<file path="src/rtl/rom_programmer.sv">
// rom_programmer: streams source words into a ROM over a shared bus, unlocking write
// protection for the run and relocking it afterwards.
// Build option: define ROM_PROGRAMMER_VERIFY_EN to read back and compare every word.
module rom_programmer #(
    parameter logic [15:0] ROM_BASE = 16'h0000,
    parameter int unsigned DEPTH    = 32768
) (
    input  logic        clk,
    input  logic        reset,
    input  logic        start,
    input  logic        abort,
    input  logic [15:0] count,
    input  logic        src_valid,
    input  logic [15:0] src_data,
    output logic        src_ready,
    output logic        bus_req,
    input  logic        bus_grant,
    output logic [15:0] bus_addr,
    output logic [15:0] bus_wdata,
    output logic        bus_we,
    output logic        bus_re,
    input  logic [15:0] bus_rdata,
    output logic        write_protect,
    output logic        busy,
    output logic        done,
    output logic        error,
    output logic [15:0] err_addr
);

`ifdef ROM_PROGRAMMER_VERIFY_EN
    typedef enum logic [3:0] {
        StIdle, StReq, StUnlock, StFetch, StWrite, StRead, StCmp, StLock, StFail
    } state_e;
`else
    typedef enum logic [3:0] {
        StIdle, StReq, StUnlock, StFetch, StWrite, StLock
    } state_e;
`endif

    localparam logic [16:0] DepthLim = 17'(DEPTH);

    state_e      state_q, state_d;
    logic [15:0] cnt_q, cnt_d;
    logic [15:0] index_q, index_d;
    logic [15:0] word_q, word_d;
    logic        zdone_q, zdone_d;  // done pulse for a zero-length run
    logic [15:0] addr;
    logic [15:0] index_inc;

`ifdef ROM_PROGRAMMER_VERIFY_EN
    logic        error_q, error_d;
    logic [15:0] err_addr_q, err_addr_d;

    assign error    = error_q;
    assign err_addr = err_addr_q;
`else
    logic unused_rdata;

    assign unused_rdata = ^bus_rdata;
    assign error        = 1'b0;
    assign err_addr     = 16'h0000;
`endif

    assign busy = (state_q != StIdle);

    // Next-state, datapath updates and bus/handshake outputs.
    always_comb begin
        state_d       = state_q;
        cnt_d         = cnt_q;
        index_d       = index_q;
        word_d        = word_q;
        zdone_d       = 1'b0;
`ifdef ROM_PROGRAMMER_VERIFY_EN
        error_d       = error_q;
        err_addr_d    = err_addr_q;
`endif
        addr          = ROM_BASE + index_q;
        index_inc     = index_q + 16'd1;
        src_ready     = 1'b0;
        bus_req       = 1'b0;
        bus_we        = 1'b0;
        bus_re        = 1'b0;
        bus_addr      = 16'h0000;
        bus_wdata     = 16'h0000;
        write_protect = 1'b1;
        done          = zdone_q;

        case (state_q)
            StIdle: begin
                if (start) begin
                    if (count != 16'h0000) begin
                        cnt_d   = ({1'b0, count} > DepthLim) ? DepthLim[15:0] : count;
                        index_d = 16'h0000;
`ifdef ROM_PROGRAMMER_VERIFY_EN
                        error_d    = 1'b0;
                        err_addr_d = 16'h0000;
`endif
                        state_d = StReq;
                    end else begin
                        zdone_d = 1'b1;
                    end
                end
            end
            StReq: begin
                bus_req = 1'b1;
                if (bus_grant) state_d = StUnlock;
            end
            StUnlock: begin
                bus_req       = 1'b1;
                write_protect = 1'b0;
                state_d       = StFetch;
            end
            StFetch: begin
                bus_req       = 1'b1;
                write_protect = 1'b0;
                src_ready     = 1'b1;
                if (src_valid) begin
                    word_d  = src_data;
                    state_d = StWrite;
                end
            end
            StWrite: begin
                bus_req       = 1'b1;
                write_protect = 1'b0;
                bus_addr      = addr;
                bus_wdata     = word_q;
                bus_we        = bus_grant;
                if (bus_grant) begin
`ifdef ROM_PROGRAMMER_VERIFY_EN
                    state_d = StRead;
`else
                    index_d = index_inc;
                    state_d = (index_inc == cnt_q) ? StLock : StFetch;
`endif
                end
            end
`ifdef ROM_PROGRAMMER_VERIFY_EN
            StRead: begin
                bus_req       = 1'b1;
                write_protect = 1'b0;
                bus_addr      = addr;
                bus_re        = bus_grant;
                if (bus_grant) state_d = StCmp;
            end
            StCmp: begin
                bus_req       = 1'b1;
                write_protect = 1'b0;
                if (bus_rdata == word_q) begin
                    index_d = index_inc;
                    state_d = (index_inc == cnt_q) ? StLock : StFetch;
                end else begin
                    error_d    = 1'b1;
                    err_addr_d = addr;
                    state_d    = StFail;
                end
            end
            StFail: begin
                state_d = StIdle;
            end
`endif
            StLock: begin
                done    = 1'b1;
                state_d = StIdle;
            end
            default: begin
                state_d = StIdle;
            end
        endcase

        // Abort beats everything: suppress strobes now, drop to idle next cycle.
        if (abort && (state_q != StIdle)) begin
            state_d   = StIdle;
            index_d   = index_q;
            word_d    = word_q;
            src_ready = 1'b0;
            bus_we    = 1'b0;
            bus_re    = 1'b0;
            done      = 1'b0;
`ifdef ROM_PROGRAMMER_VERIFY_EN
            error_d    = error_q;
            err_addr_d = err_addr_q;
`endif
        end
    end

    // State register with synchronous active-low reset.
    always_ff @(posedge clk) begin
        if (!reset) begin
            state_q    <= StIdle;
            cnt_q      <= 16'h0000;
            index_q    <= 16'h0000;
            word_q     <= 16'h0000;
            zdone_q    <= 1'b0;
`ifdef ROM_PROGRAMMER_VERIFY_EN
            error_q    <= 1'b0;
            err_addr_q <= 16'h0000;
`endif
        end else begin
            state_q    <= state_d;
            cnt_q      <= cnt_d;
            index_q    <= index_d;
            word_q     <= word_d;
            zdone_q    <= zdone_d;
`ifdef ROM_PROGRAMMER_VERIFY_EN
            error_q    <= error_d;
            err_addr_q <= err_addr_d;
`endif
        end
    end

endmodule
</file>
<file path="config.mk">
export PLATFORM = asap7
export DESIGN_NAME = rom_programmer
export DESIGN_NICKNAME = d
export VERILOG_FILES = /design/src/rtl/rom_programmer.sv
export SDC_FILE = /design/constraint.sdc
export NUM_CORES = 1
export LEC_CHECK = 0
export ABC_AREA = 0
export BUFFER_PORTS_ARGS = -buffer_cell BUFx4_ASAP7_75t_R
export CELL_PAD_IN_SITES_DETAIL_PLACEMENT = 1
export CELL_PAD_IN_SITES_GLOBAL_PLACEMENT = 2
export CORE_ASPECT_RATIO = 1.2
export CORE_MARGIN = 1.5
export CORE_UTILIZATION = 30
export CORNER = TC
export DETAILED_ROUTE_END_ITERATION = 10
export PLACE_DENSITY = 0.74
export SLEW_MARGIN = 20
export SYNTH_ARGS = -nofsm -noshare
export SYNTH_HDL_FRONTEND = slang
export SYNTH_SLANG_ARGS = --single-unit
</file>
<file path="constraint.sdc">
# times in ps, capacitances in fF
create_clock -name clk -period 490 [get_ports clk]
set_input_delay 49 -clock clk [delete_from_list [all_inputs] [get_ports clk]]
set_output_delay 49 -clock clk [all_outputs]
set_load 10 [all_outputs]
</file>
==> key figures, run 1 <==
Run
  – Max Cap Viol: 0

Clock tree
  – Reg clk slew, reported paths: ~29 ps
  – Root Buffer: BUFx4
  – Post-CTS Hold Fix Bufs: 0
  – Skew-Pair Late Insertion Delay: 59 ps
  – CTS Buf Count: 5
  – H-Tree Depth: 2
  – Post-CTS Setup Inserts: 0
  – TritonCTS clock tree: done
  – Clk buf depth: 2
  – Post-CTS sizing: 0
  – CTS sink count: 52

STA
  – Setup TNS: 0 ps
  – Worst slew margin: between 50% and 60%
  – Tmin final: approximately 420 ps
  – RSZ-0062 raised after global routing: no
  – Fin. Hold Viols: 0
  – Worst-margin pin slew: around 140 ps
  – Max Clock Skew: between 3 and 4 ps
  – Final period util: 85.4%
  – Fin. max-slew vios: 0
  – Final setup violation count: 0
  – Max Fclk: ~2400 MHz
  – Hold WS: 25.0 ps

Detailed routing
  – Vias per inst: 6.31
  – M3 routed WL: around 530 microns
  – Initial DRC count: 81
  – Drt pass-1 iters: 2
  – Wire per inst: 2.01 microns
  – M2 Routed Length: roughly 480 microns
  – Max Used Layer: M5
  – Routed wl M4: 72 microns
  – # DRC: 0
  – Total Wirelength: roughly 1.1 mm
  – Vias after detailed routing: between 3000 and 4000
  – Routed Antenna Nets: 0

Min path
  – Hold path cells: 2
  – Hold WC Path Type: input pin to register
  – Critical hold path startpoint: src_data[2]

Final layout
  – Share of cells above drive strength 1: 41.2%
  – Nets: 512
  – Antenna diode count: 0
  – Most common cell after layout, fill and taps aside: BUFx4
  – Post-Layout Cell Count: between 500 and 600
  – Multi-input logic area: 29.3 sq um
  – Synth-to-layout area growth: 17.5%
  – Most frequent cells in the layout: BUFx4, NOR2x1, DFFHQNx1, OA21x2, AND3x1
  – Reg area: roughly 15 sq um
  – # fillers: 979
  – Fin area: just under 60 sq um

Die
  – Die W: 14.7 microns
  – # rows: 51
  – Die Ht: around 17 microns
  – IO Pins: 110
  – Initial Util: between 30% and 40%
  – Core box area: 161 sq um
  – Die area: around 250 sq um

Worst setup path
  – Crit path buf inv count: 2
  – Critical path origin: state_q[1]
  – Arrival time at the worst endpoint: between 300 and 400 ps
  – Reg2Reg Launch Point: index_q[4]
  – Critical Path End Type: output port
  – Crit-path slowest cell: DFFHQNx1
  – Nature of the critical path startpoint: register
  – Worst-path maximum fanout: 21
  – CP max stage delay: ~85 ps
  – R2R depth: 7
  – Crit Path Class: register to output port
  – Number of cells on the critical path: 5
  – Req. time, crit path: 441 ps
  – Top delay family on crit path: simple AND/OR/NAND/NOR gates
  – Critical-path cell list: NAND2x1 -> OR2x2 -> BUFx6f -> NOR2x1 -> BUFx4

Synth
  – Synth Area per Inst: about 0.12 sq um
  – Yosys reg bits: 52
  – Ys Warns: 1
  – Cells after synthesis: 406
  – Register area share after synthesis: around 31%
  – Cell variety after synth: 36
  – Area of the mapped netlist: about 49 sq um

Pwr
  – Leakage power: roughly 56 nW
  – Total Power: approximately 0.00034 W
  – Power Density: 5940 nW/um^2
  – Worst VDD drop: about 1.4 mV

Status
  – Outcome: finished clean

Place
  – GPL Wtd Cong: 0.523
  – Dpl cells: about 550
  – DPL Wire Length: 869 microns
  – Number of port buffers: 75
  – Placed inst area: roughly 57 sq um

Global route
  – Vias in the first global route: roughly 3500
  – Total GRT Usage: approximately 5.5%
  – Pin count of the biggest net entering global routing: 51
  – First-pass GRT wire length: 1.77 mm
  – Gr ovfl total: 0
## worst reg2reg max path, stage by stage, from the launching register on
cell and delay [ps]:
DFFHQNx1 82, OR5x1 76, OR3x2 56, OR3x1 55, AOI221x1 26, AND5x2 46, AND5x1 40, OA21x2 22
## per-layer routing
layer  vias to the layer above  GRT usage [%]
M1                        1447              -
M2                        1884           12.1
M3                         162           11.0
M4                          46           1.76
M5                           0           1.75
M6                           0              0
M7                           -              0
## cell type report
type | instances | share of cell area (%)
Tie cell | 18 | 1.36
Tap cell | 102 | 5.13
Clock inverter | 1 | 0.126
Clock buffer | 7 | 1.36
Inverter | 18 | 1.36
Timing Repair Buffer | 80 | 14.0
Sequential cell | 52 | 26.1
Multi-Input combinational cell | 283 | 50.5
## path summary, 6_finish.rpt
| path | endpoint | slack [ps] |
|---|---|---|
| worst max-delay path | bus_addr[13] | 72 |
| worst min-delay path | word_q[2] | 25 |
| worst max register to register | state_q[2] | 78 |
| worst min register to register | cnt_q[14] | 78 |
## synth_stat cells
| library cell | instances | share of area (%) |
|---|---|---|
| DFFHQNx1 | 52 | 31 |
| AND4x1 | 8 | 1.7 |
| OR2x2 | 5 | 0.89 |
| OR3x1 | 11 | 1.9 |
| AOI211x1 | 1 | 0.35 |
| OA221x2 | 1 | 0.47 |
| NAND2x1 | 29 | 5.1 |
| AOI221x1 | 1 | 0.41 |
| BUFx3 | 1 | 0.18 |
| TIELOx1 | 1 | 0.089 |
| NOR2x1 | 63 | 11 |
| AND5x2 | 1 | 0.59 |
| BUFx2 | 47 | 6.9 |
| OR4x1 | 8 | 1.7 |
| INVx1 | 18 | 1.6 |
| NAND3x1 | 2 | 0.65 |
| XOR2x2 | 3 | 0.97 |
| AO31x2 | 2 | 0.95 |
| OR5x1 | 3 | 0.71 |
| OA21x2 | 39 | 8.1 |
| BUFx4f | 1 | 0.24 |
| OAI22x1 | 1 | 0.30 |
| AOI21x1 | 4 | 0.95 |
| OA211x2 | 20 | 4.7 |
| AND5x1 | 2 | 0.47 |
| AOI22x1 | 1 | 0.30 |
| OR3x2 | 1 | 0.21 |
| XNOR2x2 | 15 | 4.9 |
| OAI21x1 | 5 | 1.2 |
| AND2x2 | 13 | 2.3 |
| AO21x1 | 9 | 1.6 |
| OA31x2 | 1 | 0.44 |
| AND3x1 | 31 | 5.5 |
| AO32x1 | 1 | 0.24 |
| BUFx6f | 3 | 0.89 |
| NOR3x1 | 2 | 0.65 |
## registers in the layout (all words and copies together) (netlist names)
name     flops
state_q      3
word_q      16
index_q     16
zdone_q      1
cnt_q       16
## cells by family after synthesis
family                    Yosys count  synth area share (%)
and+or+nand+nor                   179                  33.5
AOI/OAI and AO/OA                  86                  20.0
buffers and inverters              70                  9.84
DFF                                52                  30.7
xor gates and xnor gates           18                  5.85
other                               1                0.0886
## metrics by stage
| stage | setup WS (ps) | util, % |
|---|---|---|
| after floorplan | 111 | - |
| after global placement | 83.1 | 35.6 |
| after detailed placement | 80.4 | 35.6 |
| final | 71.6 | 36.1 |
| after CTS | 74.1 | 36.1 |
| after global routing | 57.4 | 36.1 |
## power by group
part | internal [W] | switching, W
Combinational | 0.0000513 | 0.0000768
Sequential | 0.000136 | 0.00000912
Clock | 0.0000300 | 0.0000412
Total | 0.000218 | 0.000127
No activity file was read; power rests on OpenSTA's default activity.
==> run 2: changes to the inputs <==
- CORE_ASPECT_RATIO: 1.2 -> 1.25
==> key figures, run 2 (synthesis results as in run 1) <==
Status
  – Outcome: finished clean

Final layout
  – Synth-to-layout area growth: 17.3%
  – Nets: 512
  – Reg area: between 15 and 20 sq um
  – Top Registers: cnt_q x16, index_q x16, word_q x16
  – Multi-input logic area: approximately 30 sq um
  – # fillers: around 950
  – Most common cell after layout, fill and taps aside: BUFx4
  – Most frequent cells in the layout: BUFx4, NOR2x1, DFFHQNx1, OA21x2, AND3x1
  – Antenna diode count: 0
  – Share of cells above drive strength 1: about two fifths

Global route
  – First-pass GRT wire length: 1.77 mm
  – Total GRT Usage: about 5.4%
  – Vias in the first global route: 3447
  – Gr ovfl total: 0
  – Pin count of the biggest net entering global routing: 51

Pwr
  – Psw: 0.000125 W
  – Reg power frac: ~43%
  – Pint: 0.000214 W
  – Leakage power: ~56 nW
  – Comb pwr share: between 30% and 40%
  – Power Density: a little under 6000 nW/um^2
  – Sw frac: between 30 and 40%
  – Worst VDD drop: 1.20 mV
  – Clock network fraction of design power: between 10% and 20%

Worst setup path
  – Nature of the critical path startpoint: register
  – Crit-path slowest cell: OR2x2
  – Arrival time at the worst endpoint: approximately 390 ps
  – Worst-path maximum fanout: 34
  – Crit Path Class: register to output port
  – Req. time, crit path: 441 ps
  – Critical Path End Type: output port
  – CP max stage delay: between 90 and 100 ps
  – Critical-path cell list: NAND2x1 -> OR2x2 -> NOR2x1 -> BUFx4

Die
  – IO Pins: between 100 and 150
  – # rows: 52
  – Initial Util: just over 30%
  – Die W: approximately 14 microns
  – Core box area: ~160 sq um
  – Die Ht: approximately 17 microns
  – Die area: ~250 sq um

Detailed routing
  – Total Wirelength: roughly 1.1 mm
  – Vias per inst: 6.32
  – Wire per inst: 2.01 microns
  – # DRC: 0
  – Routed wl M4: between 70 and 80 microns
  – Vias after detailed routing: roughly 3600
  – M3 routed WL: approximately 550 microns
  – Drt pass-1 iters: 3
  – Initial DRC count: ~110
  – M2 Routed Length: 467 microns
  – Routed Antenna Nets: 0

Clock tree
  – TritonCTS clock tree: done
  – Clk buf depth: 2
  – Skew-Pair Late Insertion Delay: ~58 ps
  – CTS Buf Count: 5
  – Post-CTS sizing: 0
  – Reg clk slew, reported paths: 29 ps
  – Post-CTS Hold Fix Bufs: 0
  – Root Buffer: BUFx4
  – Post-CTS Setup Inserts: 0
  – CTS sink count: 52
  – H-Tree Depth: 2

Min path
  – Hold WC Path Type: input pin to register

STA
  – Fin. Hold Viols: 0
  – Final Worst Setup Slack: 54.5 ps
  – Fin. max-slew vios: 0
  – Final setup violation count: 0
  – Worst-margin pin slew: ~200 ps
  – RSZ-0062 raised after global routing: no
  – Tmin final: 435 ps
  – Max Fclk: around 2300 MHz
  – Max Clock Skew: about 3.8 ps
  – Setup TNS: 0 ps
  – Worst slew margin: a little under two fifths
  – Final period util: 88.9%

Place
  – Place WS: 81.6 ps
  – DPL Wire Length: 873 microns
  – Number of port buffers: 75
  – GPL Wtd Cong: 0.531

Run
  – Max Cap Viol: 0
==> run 2: cell type report <==
class / count / area share, %
clock buffers: 7 / 1.28
inverters: 18 / 1.36
multi-input cells: 283 / 50.6
flip-flops and latches: 52 / 26.2
well taps: 104 / 5.24
tie cells: 18 / 1.36
repair buffers: 80 / 14.0
==> run 2: path summary, 6_finish.rpt <==
| check | start | to | slack [ps] | cells past startpoint |
|---|---|---|---|---|
| worst max-delay path | state_q[1] | bus_addr[10] | 55 | 4 |
| worst min-delay path | src_data[13] | word_q[13] | 27 | 2 |
| worst max register to register | index_q[4] | state_q[2] | 81 | 7 |
| worst min register to register | cnt_q[14] | cnt_q[14] | 79 | 2 |
==> run 2: through the flow <==
step	std cells	total power (W)	utilization, %	hold WS (ps)	area [sq um]
finish	562	0.000338	36.0	26.7	57.9
global route	562	0.000350	36.0	22.2	57.9
CTS	562	0.000342	36.0	24.1	57.9
detailed placement	555	0.000280	35.6	79.5	57.2
global placement	555	0.000279	35.6	77.9	57.2
floorplan	423	0.000263	-	68.4	50.1
==> run 2: power groups by stage <==
| stage | clock [W] | sequential [W] | combinational [W] |
|---|---|---|---|
| after floorplan | 0 | 0.000146 | 0.000117 |
| after global placement | 0 | 0.000151 | 0.000128 |
| after detailed placement | 0 | 0.000151 | 0.000129 |
| after CTS | 0.0000674 | 0.000145 | 0.000129 |
| after global routing | 0.0000704 | 0.000146 | 0.000134 |
| final | 0.0000651 | 0.000145 | 0.000128 |
==> run 2: worst max-delay path, delay by kind of cell (launching register included) <==
kind / cells / cell delay (ps)
AND/OR/NAND/NOR: 3 / 174
flip-flops: 1 / 85
buffers and inverters: 1 / 47
==> run 2: metal layers <==
layer	vias up	part of all wire, %	GRT usage, %
M1	1446	-	-
M2	1906	41	11.8
M3	156	48	11.1
M4	43	6.6	1.72
M5	0	3.7	1.71
M6	0	0	0
M7	-	0	0
==> run 3: changes to the inputs <==
- CORE_UTILIZATION: 30 -> 33
- GPL_TIMING_DRIVEN: default -> 0
- PLACE_DENSITY: 0.74 -> 0.8
==> key figures, run 3 (synthesis results as in run 1) <==
Status
  – Outcome: finished clean

Final layout
  – Antenna diode count: 0
  – Synth-to-layout area growth: 25.2%
  – Share of cells above drive strength 1: between 40 and 50%
  – Top Registers: cnt_q x16, index_q x16, word_q x16
  – Nets: 559
  – Most frequent cells in the layout: BUFx4, NOR2x1, DFFHQNx1, BUFx2, OA21x2
  – Most common cell after layout, fill and taps aside: BUFx4
  – Final core utilization: a little over two fifths

Die
  – IO Pins: 110
  – Core box area: between 100 and 150 sq um
  – # rows: 50
  – Initial Util: 33.5%
  – Die W: ~14 microns
  – Die area: roughly 230 sq um
  – Die Ht: 16.7 microns

Clock tree
  – Post-CTS Hold Fix Bufs: 0
  – H-Tree Depth: 2
  – Post-CTS Setup Inserts: 0
  – Root Buffer: BUFx4
  – Post-CTS sizing: 0
  – TritonCTS clock tree: done
  – CTS sink count: between 50 and 60
  – CTS Buf Count: 5
  – Skew-Pair Late Insertion Delay: 61 ps
  – Clk buf depth: 2
  – Reg clk slew, reported paths: 30 ps

Worst setup path
  – CP max stage delay: 54 ps
  – Critical-path cell list: BUFx2 -> NAND2x1 -> OR3x1 -> OA211x2 -> BUFx2 -> AND2x2 -> BUFx4
  – Req. time, crit path: 441 ps
  – Nature of the critical path startpoint: register
  – Crit Path Class: register to output port
  – Crit-path slowest cell: DFFHQNx1
  – Worst-path maximum fanout: 9
  – Critical Path End Type: output port
  – Top cell by count, worst path: BUFx2
  – Arrival time at the worst endpoint: between 300 and 400 ps

STA
  – Final setup violation count: 0
  – RSZ-0062 raised after global routing: no
  – Max Fclk: 2450 MHz
  – Fin. max-slew vios: 0
  – Max Clock Skew: 4.74 ps
  – Final period util: between 80% and 90%
  – Setup TNS: 0 ps
  – Fin. Hold Viols: 0
  – Tmin final: slightly above 400 ps
  – Worst-margin pin slew: between 60 and 70 ps
  – Worst slew margin: between 80% and 90%

Detailed routing
  – Wire per inst: 2.00 microns
  – Total Wirelength: 1.21 mm
  – Drt pass-1 iters: 2
  – Vias after detailed routing: 3725
  – Routed Antenna Nets: 0
  – M2 Routed Length: 505 microns
  – Initial DRC count: roughly 100
  – # DRC: 0
  – Routed wl M4: roughly 64 microns
  – Vias per inst: 6.15
  – M3 routed WL: around 600 microns

Global route
  – Total GRT Usage: under 10%
  – Pin count of the biggest net entering global routing: 16
  – Gr ovfl total: 0
  – First-pass GRT wire length: around 1.9 mm
  – Vias in the first global route: approximately 3600

Pwr
  – Leakage power: between 60 and 70 nW
  – Worst VDD drop: roughly 2.3 mV
  – Power Density: about 6000 nW/um^2

Run
  – Max Cap Viol: 0

Place
  – GPL Wtd Cong: between 0.5 and 0.6
  – DPL Wire Length: roughly 1000 microns
  – Number of port buffers: 75

Min path
  – Hold WC Path Type: input pin to register
==> run 3: cell count changes in the layout (fill, tap and decap cells not counted) <==
cell    change
BUFx2      +48
BUFx24      +1
BUFx3       -4
BUFx6f      +3
==> run 3: report_power, final <==
| group | total, W | leakage (nW) | switching [W] | internal [W] |
|---|---|---|---|---|
| sequential | 0.000141 | 11.4 | 0.00000501 | 0.000136 |
| combinational | 0.000143 | 49.8 | 0.0000843 | 0.0000586 |
| clock | 0.0000857 | 1.52 | 0.0000411 | 0.0000446 |
| total | 0.000370 | 62.7 | 0.000130 | 0.000239 |
==> run 3: final cells by class <==
type | count | area [sq um]
Fill cell | 999 | 85.5
Multi-Input combinational cell | 283 | 29.3
Sequential cell | 52 | 15.2
Timing Repair Buffer | 75 | 7.65
Buffer | 52 | 4.07
Tap cell | 100 | 2.92
Clock buffer | 8 | 1.14
Inverter | 18 | 0.787
Tie cell | 18 | 0.787
==> run 3: worst max-delay path: cells and delay by family, from the launching register on <==
family                 cells  cell delay (ps)
DFF                        1               54
AOI/OAI and AO/OA          1               39
and+or+nand+nor            3               99
buffers and inverters      3              103
==> run 3: stage by stage <==
| stage | hold slack, ps | instances | instance area (sq um) | total power (W) | setup slack [ps] |
|---|---|---|---|---|---|
| 4_1_cts | 22.7 | 606 | 61.8 | 0.000372 | 81.7 |
| 3_5_place_dp | 77.6 | 598 | 60.7 | 0.000290 | 90.4 |
| 6_report | 23.6 | 606 | 61.8 | 0.000370 | 82.1 |
| 2_1_floorplan | 68.4 | 423 | 50.1 | 0.000263 | 111 |
| 3_3_place_gp | 77.4 | 598 | 60.7 | 0.000290 | 90.6 |
| 5_1_grt | 20.8 | 606 | 61.8 | 0.000381 | 67.8 |
==> run 3: worst paths after layout <==
check	start	to	slack, ps	cells after the start
min	src_data[12]	word_q[12]	24	2
max reg2reg	index_q[1]	state_q[2]	88	10
max	state_q[1]	bus_we	82	7
min reg2reg	cnt_q[14]	cnt_q[14]	76	2
==> run 3: layer usage <==
metal / vias to the layer above / part of all wire, % / GRT usage, %
M1: 1541 / - / -
M2: 1996 / 42 / 13.2
M3: 143 / 49 / 13.0
M4: 45 / 5.3 / 1.75
M5: 0 / 3.9 / 2.03
M6: 0 / 0 / 0
M7: - / 0 / 0
